[src/rtl/sobel_pkg.sv]
// Shared definitions for the Sobel filter datapath: image geometry, pixel
// layout and the pixel feeder state encoding. The filter, the feeder and the
// result collector all import this so they agree on frame size.
package sobel_pkg;

  localparam int SOBEL_IMG_W  = 256;
  localparam int SOBEL_IMG_H  = 256;
  localparam int SOBEL_ADDR_W = 16;
  localparam int SOBEL_DATA_W = 24;

  typedef struct packed {
    logic [7:0] r;
    logic [7:0] g;
    logic [7:0] b;
  } rgb_t;

  typedef enum logic [1:0] {
    IDLE,
    RUN,
    DRAIN,
    DONE
  } feeder_state_t;

  // Number of pixels in one frame, used to find the last linear address.
  function automatic int frame_pixels(input int w, input int h);
    return w * h;
  endfunction

endpackage

[src/rtl/sobel_pixel_feeder_if.sv]
// Bus bundle between the pixel feeder, its frame memory and the Sobel filter
// input channel.
//   mem_rd_en / mem_addr : read strobe and linear address to the memory
//   mem_rd_data          : memory data, valid the cycle after mem_rd_en
//   rgb_vld / rgb_data   : pixel offered to the filter
//   rgb_busy             : filter cannot accept this cycle
// modport master is the feeder side, modport slave is the memory/filter side.
interface sobel_pixel_feeder_if
  import sobel_pkg::*;
#(
  parameter int ADDR_W = SOBEL_ADDR_W,
  parameter int DATA_W = SOBEL_DATA_W
) ();

  logic              mem_rd_en;
  logic [ADDR_W-1:0] mem_addr;
  logic [DATA_W-1:0] mem_rd_data;
  logic              rgb_vld;
  logic [DATA_W-1:0] rgb_data;
  logic              rgb_busy;

  modport master (
    output mem_rd_en,
    output mem_addr,
    input  mem_rd_data,
    output rgb_vld,
    output rgb_data,
    input  rgb_busy
  );

  modport slave (
    input  mem_rd_en,
    input  mem_addr,
    output mem_rd_data,
    input  rgb_vld,
    input  rgb_data,
    output rgb_busy
  );

endinterface

[src/rtl/sobel_pixel_feeder_skid_fifo.sv]
// p2p_skid_fifo2: two-entry register FIFO that soaks up the one-cycle memory
// read latency in front of the filter handshake.
//   clk, rst_n : clock, asynchronous active-low reset
//   push       : write push_data this edge (caller guarantees count < 2)
//   pop        : drop the head entry this edge (caller guarantees count > 0)
//   count      : number of stored entries, 0..2
//   head       : oldest entry, straight from a register
module p2p_skid_fifo2
  import sobel_pkg::*;
#(
  parameter int DATA_W = SOBEL_DATA_W
) (
  input  logic              clk,
  input  logic              rst_n,
  input  logic              push,
  input  logic [DATA_W-1:0] push_data,
  input  logic              pop,
  output logic [1:0]        count,
  output logic [DATA_W-1:0] head,
  output logic [DATA_W-1:0] tail_unused_guard
);

  logic [DATA_W-1:0] head_q;
  logic [DATA_W-1:0] tail_q;
  logic [1:0]        count_q;

  // The head entry always lives in head_q so the output is a flop. A pop
  // shifts the tail forward; a push lands in the first free slot, which is
  // the head slot when the FIFO is empty or is being emptied by the same pop.
  always_ff @(posedge clk or negedge rst_n) begin
    if (!rst_n) begin
      head_q  <= '0;
      tail_q  <= '0;
      count_q <= 2'd0;
    end else begin
      case ({push, pop})
        2'b10: begin
          if (count_q == 2'd0) begin
            head_q  <= push_data;
            count_q <= 2'd1;
          end else if (count_q == 2'd1) begin
            tail_q  <= push_data;
            count_q <= 2'd2;
          end
        end
        2'b01: begin
          if (count_q != 2'd0) begin
            head_q  <= tail_q;
            count_q <= count_q - 2'd1;
          end
        end
        2'b11: begin
          if (count_q == 2'd2) begin
            head_q <= tail_q;
            tail_q <= push_data;
          end else begin
            head_q  <= push_data;
            count_q <= 2'd1;
          end
        end
        default: begin
        end
      endcase
    end
  end

  assign count             = count_q;
  assign head              = head_q;
  assign tail_unused_guard = tail_q;

endmodule

[src/rtl/sobel_pixel_feeder.sv]
// sobel_pixel_feeder: on a start request, reads one IMG_W x IMG_H RGB frame in
// raster order from a synchronous-read memory and streams it to the Sobel
// filter over the vld/busy handshake at up to one pixel per clock.
//   i_clk    : clock, rising edge
//   i_rst    : asynchronous active-low reset
//   i_start  : frame start request, only taken while idle
//   bus      : memory read port and filter pixel channel (master side)
//   o_active : high from leaving IDLE until the DONE cycle inclusive
//   o_done   : one-cycle pulse once the last pixel has been accepted
module sobel_pixel_feeder
  import sobel_pkg::*;
#(
  parameter int IMG_W  = SOBEL_IMG_W,
  parameter int IMG_H  = SOBEL_IMG_H,
  parameter int ADDR_W = SOBEL_ADDR_W,
  parameter int DATA_W = SOBEL_DATA_W
) (
  input  logic                 i_clk,
  input  logic                 i_rst,
  input  logic                 i_start,
  sobel_pixel_feeder_if.master bus,
  output logic                 o_active,
  output logic                 o_done
);

  localparam int                NPIX      = frame_pixels(IMG_W, IMG_H);
  localparam logic [ADDR_W-1:0] LAST_ADDR = ADDR_W'(NPIX - 1);

  feeder_state_t     state_q;
  feeder_state_t     state_d;
  logic [ADDR_W-1:0] addr_q;
  logic              inflight_q;
  logic [1:0]        fifo_count;
  logic [DATA_W-1:0] fifo_head;
  logic [DATA_W-1:0] fifo_tail;
  logic              pop;
  logic              rd_en;
  logic [2:0]        occupancy;

  // Slots already claimed once this edge's transfer is accounted for: entries
  // held, plus the read still in flight, minus the one leaving now. Issuing
  // only below two keeps the FIFO from ever being pushed while full.
  assign pop       = (fifo_count != 2'd0) & ~bus.rgb_busy;
  assign occupancy = {1'b0, fifo_count} + {2'b00, inflight_q} - {2'b00, pop};

  // Next-state and output decode. DRAIN waits for both the FIFO and the
  // outstanding read to empty so the done pulse follows the final transfer.
  always_comb begin
    state_d  = state_q;
    rd_en    = 1'b0;
    o_active = 1'b0;
    o_done   = 1'b0;
    if (state_q == RUN && occupancy < 3'd2) begin
      rd_en = 1'b1;
    end
    unique case (state_q)
      IDLE: begin
        if (i_start) begin
          state_d = RUN;
        end
      end
      RUN: begin
        o_active = 1'b1;
        if (rd_en && addr_q == LAST_ADDR) begin
          state_d = DRAIN;
        end
      end
      DRAIN: begin
        o_active = 1'b1;
        if (fifo_count == 2'd0 && !inflight_q) begin
          state_d = DONE;
        end
      end
      DONE: begin
        o_active = 1'b1;
        o_done   = 1'b1;
        state_d  = IDLE;
      end
      default: begin
        state_d = IDLE;
      end
    endcase
  end

  // State register, address counter and read-in-flight flag. The address is
  // cleared when a frame is accepted and advances with every issued read.
  always_ff @(posedge i_clk or negedge i_rst) begin
    if (!i_rst) begin
      state_q    <= IDLE;
      addr_q     <= '0;
      inflight_q <= 1'b0;
    end else begin
      state_q    <= state_d;
      inflight_q <= rd_en;
      if (state_q == IDLE && i_start) begin
        addr_q <= '0;
      end else if (rd_en) begin
        addr_q <= addr_q + ADDR_W'(1);
      end
    end
  end

  p2p_skid_fifo2 #(
    .DATA_W (DATA_W)
  ) u_fifo (
    .clk               (i_clk),
    .rst_n             (i_rst),
    .push              (inflight_q),
    .push_data         (bus.mem_rd_data),
    .pop               (pop),
    .count             (fifo_count),
    .head              (fifo_head),
    .tail_unused_guard (fifo_tail)
  );

  assign bus.mem_rd_en = rd_en;
  assign bus.mem_addr  = addr_q;
  assign bus.rgb_vld   = (fifo_count != 2'd0);
  assign bus.rgb_data  = fifo_head;

  logic unused_tail;
  assign unused_tail = ^fifo_tail;

endmodule

[src/flat_wrapper.sv]
// flat-port wrapper written by rule: the top's interface ports become plain ports
module sobel_pixel_feeder_flat import sobel_pkg::*;
#(
  parameter int IMG_W  = SOBEL_IMG_W,
  parameter int IMG_H  = SOBEL_IMG_H,
  parameter int ADDR_W = SOBEL_ADDR_W,
  parameter int DATA_W = SOBEL_DATA_W
)
  (i_clk, i_rst, i_start, o_active, o_done, bus_mem_rd_en, bus_mem_addr, bus_mem_rd_data, bus_rgb_vld, bus_rgb_data, bus_rgb_busy);
  sobel_pixel_feeder_if #(.ADDR_W(ADDR_W), .DATA_W(DATA_W)) bus_i ();
  input  logic i_clk;
  input  logic i_rst;
  input  logic i_start;
  output logic o_active;
  output logic o_done;
  output wire logic [$bits(bus_i.mem_rd_en)-1:0] bus_mem_rd_en;
  output wire logic [$bits(bus_i.mem_addr)-1:0] bus_mem_addr;
  input wire logic [$bits(bus_i.mem_rd_data)-1:0] bus_mem_rd_data;
  output wire logic [$bits(bus_i.rgb_vld)-1:0] bus_rgb_vld;
  output wire logic [$bits(bus_i.rgb_data)-1:0] bus_rgb_data;
  input wire logic [$bits(bus_i.rgb_busy)-1:0] bus_rgb_busy;
  assign bus_mem_rd_en = bus_i.mem_rd_en;
  assign bus_mem_addr = bus_i.mem_addr;
  assign bus_i.mem_rd_data = bus_mem_rd_data;
  assign bus_rgb_vld = bus_i.rgb_vld;
  assign bus_rgb_data = bus_i.rgb_data;
  assign bus_i.rgb_busy = bus_rgb_busy;
  sobel_pixel_feeder #(.IMG_W(IMG_W), .IMG_H(IMG_H), .ADDR_W(ADDR_W), .DATA_W(DATA_W)) u_core (.i_clk(i_clk), .i_rst(i_rst), .i_start(i_start), .bus(bus_i), .o_active(o_active), .o_done(o_done));
endmodule
[config.mk]
export PLATFORM = asap7
export DESIGN_NAME = sobel_pixel_feeder_flat
export DESIGN_NICKNAME = d
export VERILOG_FILES = /design/src/rtl/sobel_pkg.sv /design/src/rtl/sobel_pixel_feeder_if.sv /design/src/rtl/sobel_pixel_feeder_skid_fifo.sv /design/src/rtl/sobel_pixel_feeder.sv /design/src/flat_wrapper.sv
export SDC_FILE = /design/constraint.sdc
export NUM_CORES = 1
export LEC_CHECK = 0
export ABC_AREA = 1
export BUFFER_PORTS_ARGS = -buffer_cell BUFx2_ASAP7_75t_R
export CORE_ASPECT_RATIO = 0.5
export CORE_MARGIN = 1
export CORE_UTILIZATION = 40
export CORNER = BC
export DETAILED_ROUTE_END_ITERATION = 16
export GPL_ROUTABILITY_DRIVEN = 0
export HOLD_SLACK_MARGIN = 10.0
export SLEW_MARGIN = 10
export SYNTH_ARGS = -nofsm -noshare
export SYNTH_HDL_FRONTEND = slang
export SYNTH_SLANG_ARGS = --single-unit
export TNS_END_PERCENT = 1
[constraint.sdc]
# times in ps, capacitances in fF
create_clock -name i_clk -period 240 [get_ports i_clk]
set_clock_uncertainty 10 [all_clocks]
set_input_delay 48 -clock i_clk [delete_from_list [all_inputs] [get_ports i_clk]]
set_output_delay 48 -clock i_clk [all_outputs]
set_load 2 [all_outputs]
After elaboration in Yosys (flattened, before gate mapping)
Cells that the tools add are included.
{ "word_totals": {"mem_count": 0, "mem_bits_ro": 0, "ramBits": 0, "output_inout_bits": 44, "latchBits": 0, "ff_bits": 69, "elab_cells": 70, "inputBits": 28} }
{ "classes": {"order_cmp": 1, "n_eq_ne": 19, "div": 0, "shifts": 0, "add_sub_neg": 4, "reduce_logical": 16, "n_mux": 22, "n_mul": 0, "n_bitwise": 2} }
{ "ops": {"columns": ["op", "count"], "rows": [
  ["$mux 24", 6],
  ["$pmux 24 s3", 1],
  ["$pmux 24 s2", 1],
  ["$mux 16", 2],
  ["$add 16x1->16 const B", 1],
  ["$eq 16x16->1 const B", 1],
  ["$mux 2", 7],
  ["$ne 2x2->1 const B", 7],
  ["$eq 2x2->1 const B", 5],
  ["$pmux 2 s4", 1],
  ["$reduce_and 4->1", 2],
  ["$eq 2x1->1 const B", 3],
  ["$pmux 2 s3", 1],
  ["$reduce_and 3->1", 2],
  ["$reduce_bool 2->1", 3],
  ["$logic_and 1x1->1", 4],
  ["$logic_not 2->1", 2],
  ["$ne 2x1->1 const B", 2],
  ["$add 2x1->3", 1],
  ["$lt 3x2->1 const B", 1],
  ["$mux 1", 3],
  ["$ne 3x2->1 const B", 1],
  ["$reduce_bool 3->1", 1],
  ["$reduce_or 3->1", 1],
  ["5 further kinds", 5]
]} }

Longest topological paths before layout
Gate-level depths: netlist (run 1).
{ "depth": {"word_depth": 9, "depth_mapped": 9, "depth_no_buf": 8} }

Modules after synthesis
Synthesis (run 1) repeated with hierarchy kept, for this count alone.
{ "unflattened": {"hier_cells": 470, "hier_area_um2": 69.430} }
{ "modules_own_cells": {"columns": ["module", "instances", "seq_area_each_um2", "area_each_um2", "cells_each"], "rows": [
  ["p2p_skid_fifo2", 1, 18.954, 50.316, 322],
  ["sobel_pixel_feeder", 1, 7.203, 19.114, 148]
]} }

Worst setup path after synthesis (run 1)
Ideal clock, no wire load.
{ "synth_timing": {"path_kind": "reg-to-reg", "start": "reg u_core.state_q[1]", "end": "reg u_core.addr_q[0] (netlist: u_core.bus.mem_addr[0])", "slack_ps": 49.4, "period_less_slack_ps": 190.6, "n_path_buf": 0, "arrival_time_ps": 165.8, "setup_ps": 14.8, "path_stages_with_launch": 7, "required_ps": 215.2, "cell_sequence": "DFFASRHQNx1 > NAND2x1 > NOR2x2 > NAND2x2 > INVx8 > NAND2x1 > AND3x2"} }
{ "synth_between": {"elab_chain_cells": 4, "elab_cells_between_ends": 7, "classes_between": "eq/ne: 1; mux: 2; reduce/logical: 4"} }
{ "synth_rtl": {"columns": ["element", "line_no", "rtl"], "rows": [
  ["from (decl)", "sobel_pixel_feeder.sv:29", "feeder_state_t state_q;"],
  ["from (signal assigned)", "sobel_pixel_feeder.sv:93", "state_q <= state_d;"],
  ["$eq 2x1->1", "sobel_pixel_feeder.sv:53", "if (state_q == RUN && occupancy < 3'd2) begin"],
  ["$logic_and 1x1->1", "sobel_pixel_feeder.sv:53", null],
  ["$mux 1", "sobel_pixel_feeder.sv:53", null],
  ["via bus_mem_rd_en", "flat_wrapper.sv:16", "output wire logic [$bits(bus_i.mem_rd_en)-1:0] bus_mem_rd_en;"],
  ["$reduce_bool 2->1 (no source line)", null, null],
  ["to (signal assigned)", "sobel_pixel_feeder.sv:98", "addr_q <= addr_q + ADDR_W'(1);"],
  ["to (decl)", "sobel_pixel_feeder.sv:31", "logic [ADDR_W-1:0] addr_q;"]
]} }
The timed path passes the listed nets, and every way through them passes these cells.
A chain may end at the register's enable or synchronous reset.

Worst setup path after layout (run 1)
{ "layout_timing": {"start": "reg u_core.u_fifo.count_q[1] (netlist: u_core.u_fifo.count[1])", "end": "out bus_mem_rd_en"} }
{ "layout_between": {"elab_chain_cells": 6, "elab_cells_between_ends": 7, "classes_between": "add/sub: 2; order compare: 1; mux: 1; bitwise: 1; reduce/logical: 2"} }
{ "layout_rtl": {"columns": ["element", "line_no", "rtl"], "rows": [
  ["from (decl)", "sobel_pixel_feeder_skid_fifo.sv:25", "logic [1:0] count_q;"],
  ["from (signal assigned)", "sobel_pixel_feeder_skid_fifo.sv:49", "count_q <= count_q - 2'd1;"],
  ["parallel branches: the longest is 2 deep, another holds $add 2x1->3", null, null],
  ["$sub 3x1->3 (*)", "sobel_pixel_feeder.sv:44", "assign occupancy = {1'b0, fifo_count} + {2'b00, inflight_q} - {2'b00, pop};"],
  ["$lt 3x2->1 (*)", "sobel_pixel_feeder.sv:53", null],
  ["$logic_and 1x1->1 (*)", "sobel_pixel_feeder.sv:53", null],
  ["$mux 1 (*)", "sobel_pixel_feeder.sv:53", null],
  ["to (decl)", "flat_wrapper.sv:16", null]
]} }
Every way passes the cells marked *.

==> metrics.csv, run 1 <==
stage,metric,value,unit
outcome,status,finished clean,
floorplanning,die_x,19.0,µm
setup_path,worst_ep_arrival_time,173,ps
run,cap_violations,0,
pwr,power.density,31600,nW/µm²
setup_path,path_cells,"BUFx6f, AOI21x1, NOR2x2, NAND2x2, INVx8, BUFx2",
pwr,switching_share,43.6,%
sta,hold_slack,13.4,ps
setup_path,crit_fanout,6,
final_layout,multiInputGateArea,27.3,µm²
clocking,htree_levels,3,
detailed_routing,drc,0,
clocking,cts_sinks,69,
detailed_routing,routed_wl,1000,µm
sta,rsz0062_at_grt,no,
floorplanning,core,142,µm²
clocking,cts-root-buf,BUFx4,
setup_path,critPathCaptureType,output pin,
sta,fin_crit_sh,96.3,%
grt,grt_overflow_total,0,
synth,ys_seq_area_share,45.0,%
pwr,power.internal,1.28,mW
detailed_routing,vias_per_cell,5.91,
clocking,clk_pin_slew,18,ps
grt,grt_pass1_wl,1730,µm
sta,setup_viol,0,
pwr,power.share.clock,15.0,%
pwr,p_switching,0.990,mW
final_layout,diodes,0,
sta,totalNegativeSetupSlack,0,ps
setup_path,critical-path-top-delay-family,flip-flops,
setup_path,cp_slowest_cell,DFFASRHQNx1,
sta,tightest_slew,93.3,ps
detailed_routing,dr_total_vias,3835,
synth,synthCells,406,
clocking,clock_latency,47,ps
clocking,numCtsBuffers,9,
pwr,pwr-share-comb,49.0,%
grt,grt_pass1_vias,3779,
sta,timing.fmax,4330,MHz
sta,report.final.slew_viol_count,0,
min_path,hp-class,in2async,
final_layout,fillers,780,
final_layout,areaGrowthSynthToFinish,23.5,%
sta,fin_crit,231,ps
setup_path,crit_type,reg2out,
synth,postSynthAreaPerCell,0.143,µm²
detailed_routing,drt_first_pass_iters,3,
detailed_routing,initialDrtViolationCount,33,
grt,grt_use_total,6.61,%
synth,synth_area,58.1,µm²
detailed_routing,avgRoutedWirePerCell,1.54,µm
floorplanning,io_pins,72,
clocking,cts_tree,built,
floorplanning,rows,31,
synth,synthDistinctLibCells,26,
grt,grt_max_degree,27,
floorplanning,die_y,10.5,µm
clocking,cts.repair.resized,0,
setup_path,path_buf_inv,3,
detailed_routing,ant_nets,0,
final_layout,fin_nets,610,
floorplanning,start_util,40.8,%
final_layout,final_cells,649,
setup_path,critPathMaxStageDelay,43,ps
sta,relSlewSlack,70.9,%
final_layout,register_area,26.2,µm²
pwr,share_seq_of_total_power,36.0,%
final_layout,mostFrequentLayoutCells,"96 x BUFx2, 82 x OAI21x1, 69 x DFFASRHQNx1, 69 x TIEHIx1, 57 x NAND2x1",
floorplanning,design.die.area,200,µm²
synth,yosysWarnings,1,
placed_design,dp.cells,602,
setup_path,crit_path_start_kind,flip-flop,
placed_design,io_buffers,71,
final_layout,final_common_cell,BUFx2,
pwr,peakVddDrop,6.62,mV
placed_design,place_hpwl,737,µm
final_layout,drive_gt1_share,31.5,%
synth,ys_ff_latch,69,
setup_path,cp.required,182,ps
pwr,p_leak,34.2,nW
sta,hold_viol,0,
clocking,cts_buffer_depth,2,
[cells by family (layout without fill, tap and decap cells)]
group / after synthesis / after routing / share of synthesized area (%)
flip-flops: 69 / 69 / 45.0
other: 1 / 69 / 0.0753
XOR/XNOR: 1 / 1 / 0.276
AND/OR/NAND/NOR: 159 / 159 / 26.0
buffers and inverters: 72 / 185 / 7.98
AO/OA/AOI/OAI: 104 / 104 / 20.7
[state kept, by name, summed over array words and instances, names as in the netlist]
register,count
u_core.u_fifo.head,24
u_core.u_fifo.tail_unused_guard,24
u_core.bus.mem_addr,16
u_core.state_q,2
u_core.u_fifo.count,2
u_core.inflight_q,1
[per-stage QoR]
stage                     total power, mW  setup WS, ps  utilization [%]  area, µm²
after CTS                            2.29          7.77             50.4       71.7
after global placement               1.91          27.6             47.4       67.4
final                                2.27          8.80             50.4       71.7
after floorplan                      1.73          49.4                -       61.1
after detailed placement             1.91          24.7             47.4       67.4
after global routing                 2.37          1.06             50.4       71.7
[path summary, 6_finish.rpt]
path                                         from  slack [ps]                                 end  depth (start not counted)
max                        u_core.u_fifo.count[1]           9                       bus_mem_rd_en                          6
min                                         i_rst          13              u_core.u_fifo.head[12]                          2
max reg2reg                     u_core.inflight_q          25              u_core.u_fifo.head[18]                          6
min reg2reg                 u_core.u_fifo.head[8]          28               u_core.u_fifo.head[8]                          1
max in group asynchronous                   i_rst         142              u_core.u_fifo.count[1]                          3
min in group i_clk             bus_mem_rd_data[2]          16  u_core.u_fifo.tail_unused_guard[2]                          4
[worst register-to-register path, stage delays in order (launching register included)]
cell and delay [ps]:
DFFASRHQNx1 52, INVx1 30, NOR2x1 25, NOR2x2 26, BUFx3 35, OAI21x1 17, OAI21x1 7
[area by class of cell]
type	count	area share, %
Clock buffer	12	2.17
Sequential cell	69	36.5
Timing Repair Buffer	115	12.6
Multi-Input combinational cell	264	38.1
Tie cell	69	4.21
Clock inverter	4	0.447
Tap cell	62	2.52
Inverter	54	3.48
[layer usage]
layer	GRT usage [%]	up-vias	wire length, µm
M1	-	1544	-
M2	14.3	2113	407
M3	13.4	122	492
M4	2.68	56	59
M5	1.95	0	42
M6	0	0	0
M7	0	-	0
[power groups by stage]
| stage | Combinational, mW | Sequential (mW) | Clock, mW |
|---|---|---|---|
| after floorplan | 0.914 | 0.817 | 0 |
| after global placement | 1.06 | 0.848 | 0 |
| after detailed placement | 1.06 | 0.850 | 0 |
| after CTS | 1.13 | 0.819 | 0.346 |
| after global routing | 1.18 | 0.829 | 0.359 |
| final | 1.11 | 0.817 | 0.341 |
[timing repair]
item	in CTS	in global routing
hold buffers	25	0
hold endpoints to repair	49	0
setup buffers	6	0
setup endpoints to repair	1	0
[synth_stat cells]
| master | instances | area share, % |
|---|---|---|
| OAI21x1 | 82 | 16 |
| DFFASRHQNx1 | 69 | 45 |
| NAND2x1 | 57 | 8.6 |
| INVx1 | 51 | 3.8 |
| NOR2x1 | 51 | 7.7 |
| AND2x2 | 28 | 4.2 |
| AOI21x1 | 13 | 2.6 |
| NAND2x2 | 8 | 2.0 |
| BUFx2 | 5 | 0.63 |
| BUFx3 | 5 | 0.75 |
| NOR2x2 | 5 | 1.3 |
| OA21x2 | 5 | 0.88 |
| BUFx6f | 4 | 1.0 |
| AND3x1 | 3 | 0.45 |
| AO21x1 | 3 | 0.45 |
| NOR3x1 | 3 | 0.83 |
| AND2x4 | 2 | 0.50 |
| BUFx12f | 2 | 0.90 |
| BUFx4f | 2 | 0.40 |
| INVx2 | 2 | 0.20 |
| AND3x2 | 1 | 0.18 |
| AOI22x1 | 1 | 0.25 |
| INVx8 | 1 | 0.25 |
| NAND3x1 | 1 | 0.28 |
| TIEHIx1 | 1 | 0.075 |
| XOR2x2 | 1 | 0.28 |
(Power assumes the default switching activity.)
==> run 2, diff against run 1 <==
--- a/config.mk
+++ b/config.mk
@@ -17,5 +17,7 @@
 export SLEW_MARGIN = 10
 export SYNTH_ARGS = -nofsm -noshare
 export SYNTH_HDL_FRONTEND = slang
+export SYNTH_HIERARCHICAL = 1
+export SYNTH_MINIMUM_KEEP_SIZE = 0
 export SYNTH_SLANG_ARGS = --single-unit
 export TNS_END_PERCENT = 1
==> metrics.csv, run 2 <==
stage,metric,value,unit
clocking,clock_latency,48,ps
sta,rsz0062_at_grt,yes,
synth,ys_top_cells_by_count,"109 x OAI21x1, 69 x DFFASRHQNx1, 53 x INVx1, 30 x AOI21x1",
placed_design,io_buffers,71,
final_layout,fin_nets,692,
setup_path,critPathCaptureType,output pin,
placed_design,dp_slack,13.0,ps
setup_path,crit_type,reg2out,
synth,postSynthAreaPerCell,0.148,µm²
synth,yosysMostFrequentCell,OAI21x1,
synth,synth_ff_type,DFFASRHQNx1,
final_layout,diodes,0,
sta,hold_slack,12.3,ps
clocking,clk_pin_slew,19,ps
clocking,cts-root-buf,BUFx4,
detailed_routing,initialDrtViolationCount,83,
floorplanning,io_pins,72,
min_path,hold_path_depth,4,
floorplanning,rows,34,
setup_path,crit_path_start_kind,flip-flop,
final_layout,drive_gt1_share,36.8,%
setup_path,path_cells,"INVx6, AND2x2, OAI21x1, NAND2x2, INVx3, BUFx6f",
floorplanning,die_y,11.3,µm
setup_path,cp.required,182,ps
clocking,htree_levels,3,
synth,synth_top_area_cell,DFFASRHQNx1,
sta,hold_viol,0,
pwr,power.density,29400,nW/µm²
floorplanning,start_util,40.7,%
grt,grt_pass1_wl,2200,µm
grt,grt_pass1_vias,4478,
floorplanning,die_x,20.6,µm
synth,synthDistinctLibCells,35,
clocking,numCtsBuffers,9,
synth,ys_seq_area_share,37.7,%
run,cap_violations,0,
setup_path,path_buf_inv,3,
sta,setup_viol,0,
clocking,cts_buffer_depth,2,
sta,relSlewSlack,77.9,%
sta,setup_ws,2.79,ps
min_path,hold_end,u_core/u_fifo/tail_unused_guard[19],
floorplanning,core,171,µm²
clocking,cts_sinks,69,
detailed_routing,avgRoutedWirePerCell,1.84,µm
detailed_routing,drt_first_pass_iters,3,
final_layout,fillers,949,
grt,grt_max_degree,41,
setup_path,r2r_end,u_core/u_fifo/head[15],
outcome,status,finished clean,
placed_design,place_area,78.3,µm²
detailed_routing,routed_wl,1350,µm
setup_path,worst_ep_arrival_time,179,ps
detailed_routing,vias_per_cell,6.41,
min_path,hp-class,in2reg,
setup_path,r2r-start,u_core/u_fifo/count[0],
setup_path,critPathMaxStageDelay,57,ps
sta,fin_crit_sh,98.8,%
synth,synth_area,69.4,µm²
synth,synthArstFlopShare,100,%
final_layout,final_common_cell,BUFx2,
synth,synth_top_area_share,37.7,%
sta,tightest_slew,70.7,ps
detailed_routing,drc,0,
synth,ys_ff_latch,69,
final_layout,fin_area,83.7,µm²
min_path,min_from,bus_mem_rd_data[19],
detailed_routing,ant_nets,0,
placed_design,place_hpwl,950,µm
synth,synthCells,470,
setup_path,rr_worst_depth,10,
setup_path,crit_fanout,4,
synth,yosysWarnings,34,
sta,totalNegativeSetupSlack,0,ps
grt,grt_use_total,7.49,%
grt,grt_overflow_total,0,
setup_path,cp_slowest_cell,DFFASRHQNx1,
floorplanning,design.die.area,233,µm²
setup_path,ff2ff_setup_slack,12,ps
sta,fin_crit,237,ps
synth,synth_area_leaders,"DFFASRHQNx1 38%, OAI21x1 18%, NAND3x1 6.7%",
final_layout,areaGrowthSynthToFinish,20.6,%
sta,timing.fmax,4220,MHz
pwr,peakVddDrop,9.21,mV
clocking,cts_tree,built,
sta,report.final.slew_viol_count,0,
final_layout,mostFrequentLayoutCells,"111 x BUFx2, 109 x OAI21x1, 69 x DFFASRHQNx1, 69 x TIEHIx1, 52 x INVx1",
pwr,p_leak,42.6,nW
final_layout,fin_util,49.1,%
setup_path,critical-path-top-delay-family,flip-flops,
detailed_routing,dr_total_vias,4721,
[run 2: cell types whose count changed after synthesis, moves of 8 or more]
cell     delta
OAI21x1    +27
AOI21x1    +17
NAND2x2    +21
INVx2      +23
AND3x1      +8
NAND3x1    +28
AND2x2     -26
NAND2x1    -33
NOR2x1     -34
[run 2: kinds of logic (layout without fill, tap and decap cells)]
group,Yosys count,in the layout,synth area share [%]
AOI/OAI and AO/OA,156,156,26.0
and+or+nand+nor,131,131,23.9
buffers and inverters,109,241,11.6
DFF,69,69,37.7
xor gates and xnor gates,3,3,0.693
other,2,69,0.126
[run 2: cell type report]
class                           count  area, µm²  share of cell area [%]
Clock buffer                       11       1.22                    1.46
Tap cell                           68       1.98                    2.37
Clock inverter                      5      0.408                   0.488
Tie cell                           69       3.02                    3.60
Multi-Input combinational cell    290       35.4                    42.2
Timing Repair Buffer              142       11.3                    13.4
Sequential cell                    69       26.2                    31.2
Inverter                           83       4.32                    5.15
[run 2: repair_timing]
item / in CTS / in global routing
hold buffers: 27 / 13
endpoints found under the setup margin: 1 / 41
setup buffers: 5 / 1
pin swaps: 2 / 2
resized for setup: 3 / 5
endpoints found under the hold margin: 58 / 13
[run 2: tightest hold or removal path, delay by kind of cell]
| family | cells | cell delay (ps) |
|---|---|---|
| simple gates | 1 | 5 |
| compound gates | 1 | 7 |
| buf+inv | 2 | 24 |
[run 2: where the power goes]
part / total (mW) / switching (mW) / internal [mW]
sequential: 0.673 / 0.0853 / 0.588
combinational: 1.48 / 0.949 / 0.533
clock: 0.309 / 0.174 / 0.135
total: 2.46 / 1.21 / 1.26
[run 2: metrics by stage]
step	power [mW]	cells
after detailed placement	2.12	675
final	2.46	737
after CTS	2.46	723
after global routing	2.57	737
after global placement	2.11	675
after floorplan	1.93	537
[run 2: routing by layer]
metal  vias to the layer above  GRT usage, %  routed length [µm]
M1                        1828             -                   -
M5                           0          1.85                  35
M3                         188          13.8                 623
M4                          47          2.96                 101
M2                        2658          18.1                 593
M6                           0             0                   0
M7                           -             0                   0
[run 2: how the worst max path moves through the flow]
stage                                 startpoint                                   to  slack [ps]  depth (start not counted)
after detailed placement  u_core/u_fifo/count[0]               u_core/u_fifo/head[15]          13                          9
after global placement    u_core/u_fifo/count[0]               u_core/u_fifo/head[11]          16                          9
after floorplan           u_core/u_fifo/count[1]  u_core/u_fifo/tail_unused_guard[10]           7                         12
final                     u_core/u_fifo/count[0]                        bus_mem_rd_en           3                          6
after CTS                 u_core/u_fifo/count[1]                        bus_mem_rd_en         0.3                          8
after global routing      u_core/u_fifo/count[1]                        bus_mem_rd_en          -6                          8
==> run 3, diff against run 2 <==
--- a/config.mk
+++ b/config.mk
@@ -9,7 +9,7 @@
 export BUFFER_PORTS_ARGS = -buffer_cell BUFx2_ASAP7_75t_R
 export CORE_ASPECT_RATIO = 0.5
 export CORE_MARGIN = 1
-export CORE_UTILIZATION = 40
+export CORE_UTILIZATION = 30
 export CORNER = BC
 export DETAILED_ROUTE_END_ITERATION = 16
 export GPL_ROUTABILITY_DRIVEN = 0
==> metrics.csv, run 3 (same netlist as run 2, synthesis figures left out) <==
stage,metric,value,unit
setup_path,path_buf_inv,3,
placed_design,io_buffers,71,
pwr,p_leak,43.1,nW
setup_path,crit_type,reg2out,
grt,grt_pass1_wl,2300,µm
clocking,clk_pin_slew,12,ps
final_layout,drive_gt1_share,35.0,%
clocking,cts_tree,built,
sta,hold_viol,0,
sta,fin_crit_sh,97.3,%
clocking,cts_sinks,69,
final_layout,areaGrowthSynthToFinish,20.8,%
setup_path,critPathCaptureType,output pin,
setup_path,critical-path-top-delay-family,flip-flops,
setup_path,path_cells,"INVx6, AND2x2, OAI21x1, NAND2x2, INVx3, BUFx6f",
clocking,htree_levels,3,
final_layout,fillers,1103,
detailed_routing,avgRoutedWirePerCell,1.93,µm
final_layout,mostFrequentLayoutCells,"109 x OAI21x1, 96 x BUFx2, 69 x DFFASRHQNx1, 69 x TIEHIx1, 52 x INVx1",
sta,fin_crit,234,ps
final_layout,fin_nets,676,
grt,grt_overflow_total,0,
detailed_routing,initialDrtViolationCount,73,
clocking,cts_buffer_depth,2,
final_layout,diodes,0,
grt,grt_max_degree,26,
floorplanning,design.die.area,300,µm²
floorplanning,io_pins,72,
grt,grt_pass1_vias,4480,
floorplanning,die_x,23.5,µm
sta,setup_viol,0,
outcome,status,finished clean,
sta,relSlewSlack,81.2,%
min_path,hp-class,in2async,
detailed_routing,ant_nets,0,
clocking,clock_latency,42,ps
setup_path,cp_slowest_cell,DFFASRHQNx1,
final_layout,fin_util,37.1,%
sta,timing.fmax,4280,MHz
floorplanning,die_y,12.8,µm
setup_path,crit_fanout,5,
sta,report.final.slew_viol_count,0,
setup_path,critPathMaxStageDelay,54,ps
detailed_routing,drt_first_pass_iters,2,
setup_path,worst_ep_arrival_time,176,ps
final_layout,final_common_cell,OAI21x1,
floorplanning,core,226,µm²
final_layout,fin_area,83.8,µm²
clocking,numCtsBuffers,9,
clocking,cts-root-buf,BUFx8,
detailed_routing,drc,0,
pwr,power.density,30800,nW/µm²
run,cap_violations,0,
placed_design,dp.cells,685,
placed_design,place_hpwl,1020,µm
final_layout,register_area,26.2,µm²
detailed_routing,dr_total_vias,4683,
floorplanning,rows,39,
setup_path,cp.required,182,ps
sta,totalNegativeSetupSlack,0,ps
placed_design,place_area,78.7,µm²
grt,grt_use_total,6.08,%
detailed_routing,routed_wl,1410,µm
detailed_routing,vias_per_cell,6.42,
pwr,peakVddDrop,6.55,mV
final_layout,multiInputGateArea,35.3,µm²
final_layout,final_cells,730,
pwr,power,2.58,mW
sta,rsz0062_at_grt,yes,
floorplanning,start_util,30.8,%
setup_path,crit_path_start_kind,flip-flop,
sta,tightest_slew,60.1,ps
run 3: layout make-up:
type | count | share of cell area (%)
Clock inverter | 2 | 0.209
Tap cell | 78 | 2.71
Inverter | 83 | 5.15
Clock buffer | 13 | 2.73
Tie cell | 69 | 3.60
Timing Repair Buffer | 126 | 12.3
Sequential cell | 69 | 31.2
Multi-Input combinational cell | 290 | 42.1
run 3: path summary, 6_finish.rpt:
| kind | startpoint | to | slack, ps | depth (start not counted) |
|---|---|---|---|---|
| max | u_core/u_fifo/count[0] | bus_mem_rd_en | 6 | 6 |
| min | i_rst | u_core/u_fifo/head[23] | 13 | 2 |
| max reg2reg | u_core/u_fifo/count[0] | u_core/u_fifo/head[13] | 7 | 10 |
| min reg2reg | u_core/bus.mem_addr[3] | u_core/bus.mem_addr[3] | 33 | 1 |
| max in group asynchronous | i_rst | u_core/u_fifo/head[12] | 151 | 3 |
| min in group i_clk | i_start | u_core/bus.mem_addr[9] | 16 | 3 |
run 3: metal layers:
| layer | vias up | track usage (%) | routed length, µm |
|---|---|---|---|
| M1 | 1795 | - | - |
| M2 | 2625 | 14.7 | 605 |
| M3 | 204 | 11.0 | 643 |
| M4 | 59 | 2.21 | 98 |
| M5 | 0 | 2.11 | 60 |
| M6 | 0 | 0 | 0 |
| M7 | - | 0 | 0 |
run 3: power breakdown:
group / switching, mW / total, mW / internal (mW)
Combinational: 0.947 / 1.48 / 0.530
Clock: 0.175 / 0.429 / 0.254
Sequential: 0.0855 / 0.677 / 0.591
Total: 1.21 / 2.58 / 1.37
run 3: stage by stage:
step | hold WS [ps] | worst slack (ps)
6_report | 13.1 | 6.37
5_1_grt | 11.8 | -3.00
4_1_cts | 10.5 | -2.91
3_5_place_dp | 32.8 | 12.6
3_3_place_gp | 32.6 | 14.6
2_1_floorplan | 21.1 | 7.13
run 3: repair_timing:
action                     4_1_cts  5_1_grt
setup buffers                    3        2
gates resized for setup          6        4
hold endpoints to repair        59        0
pin swaps                        3        3
setup endpoints to repair        1       19
hold buffers                    25        0
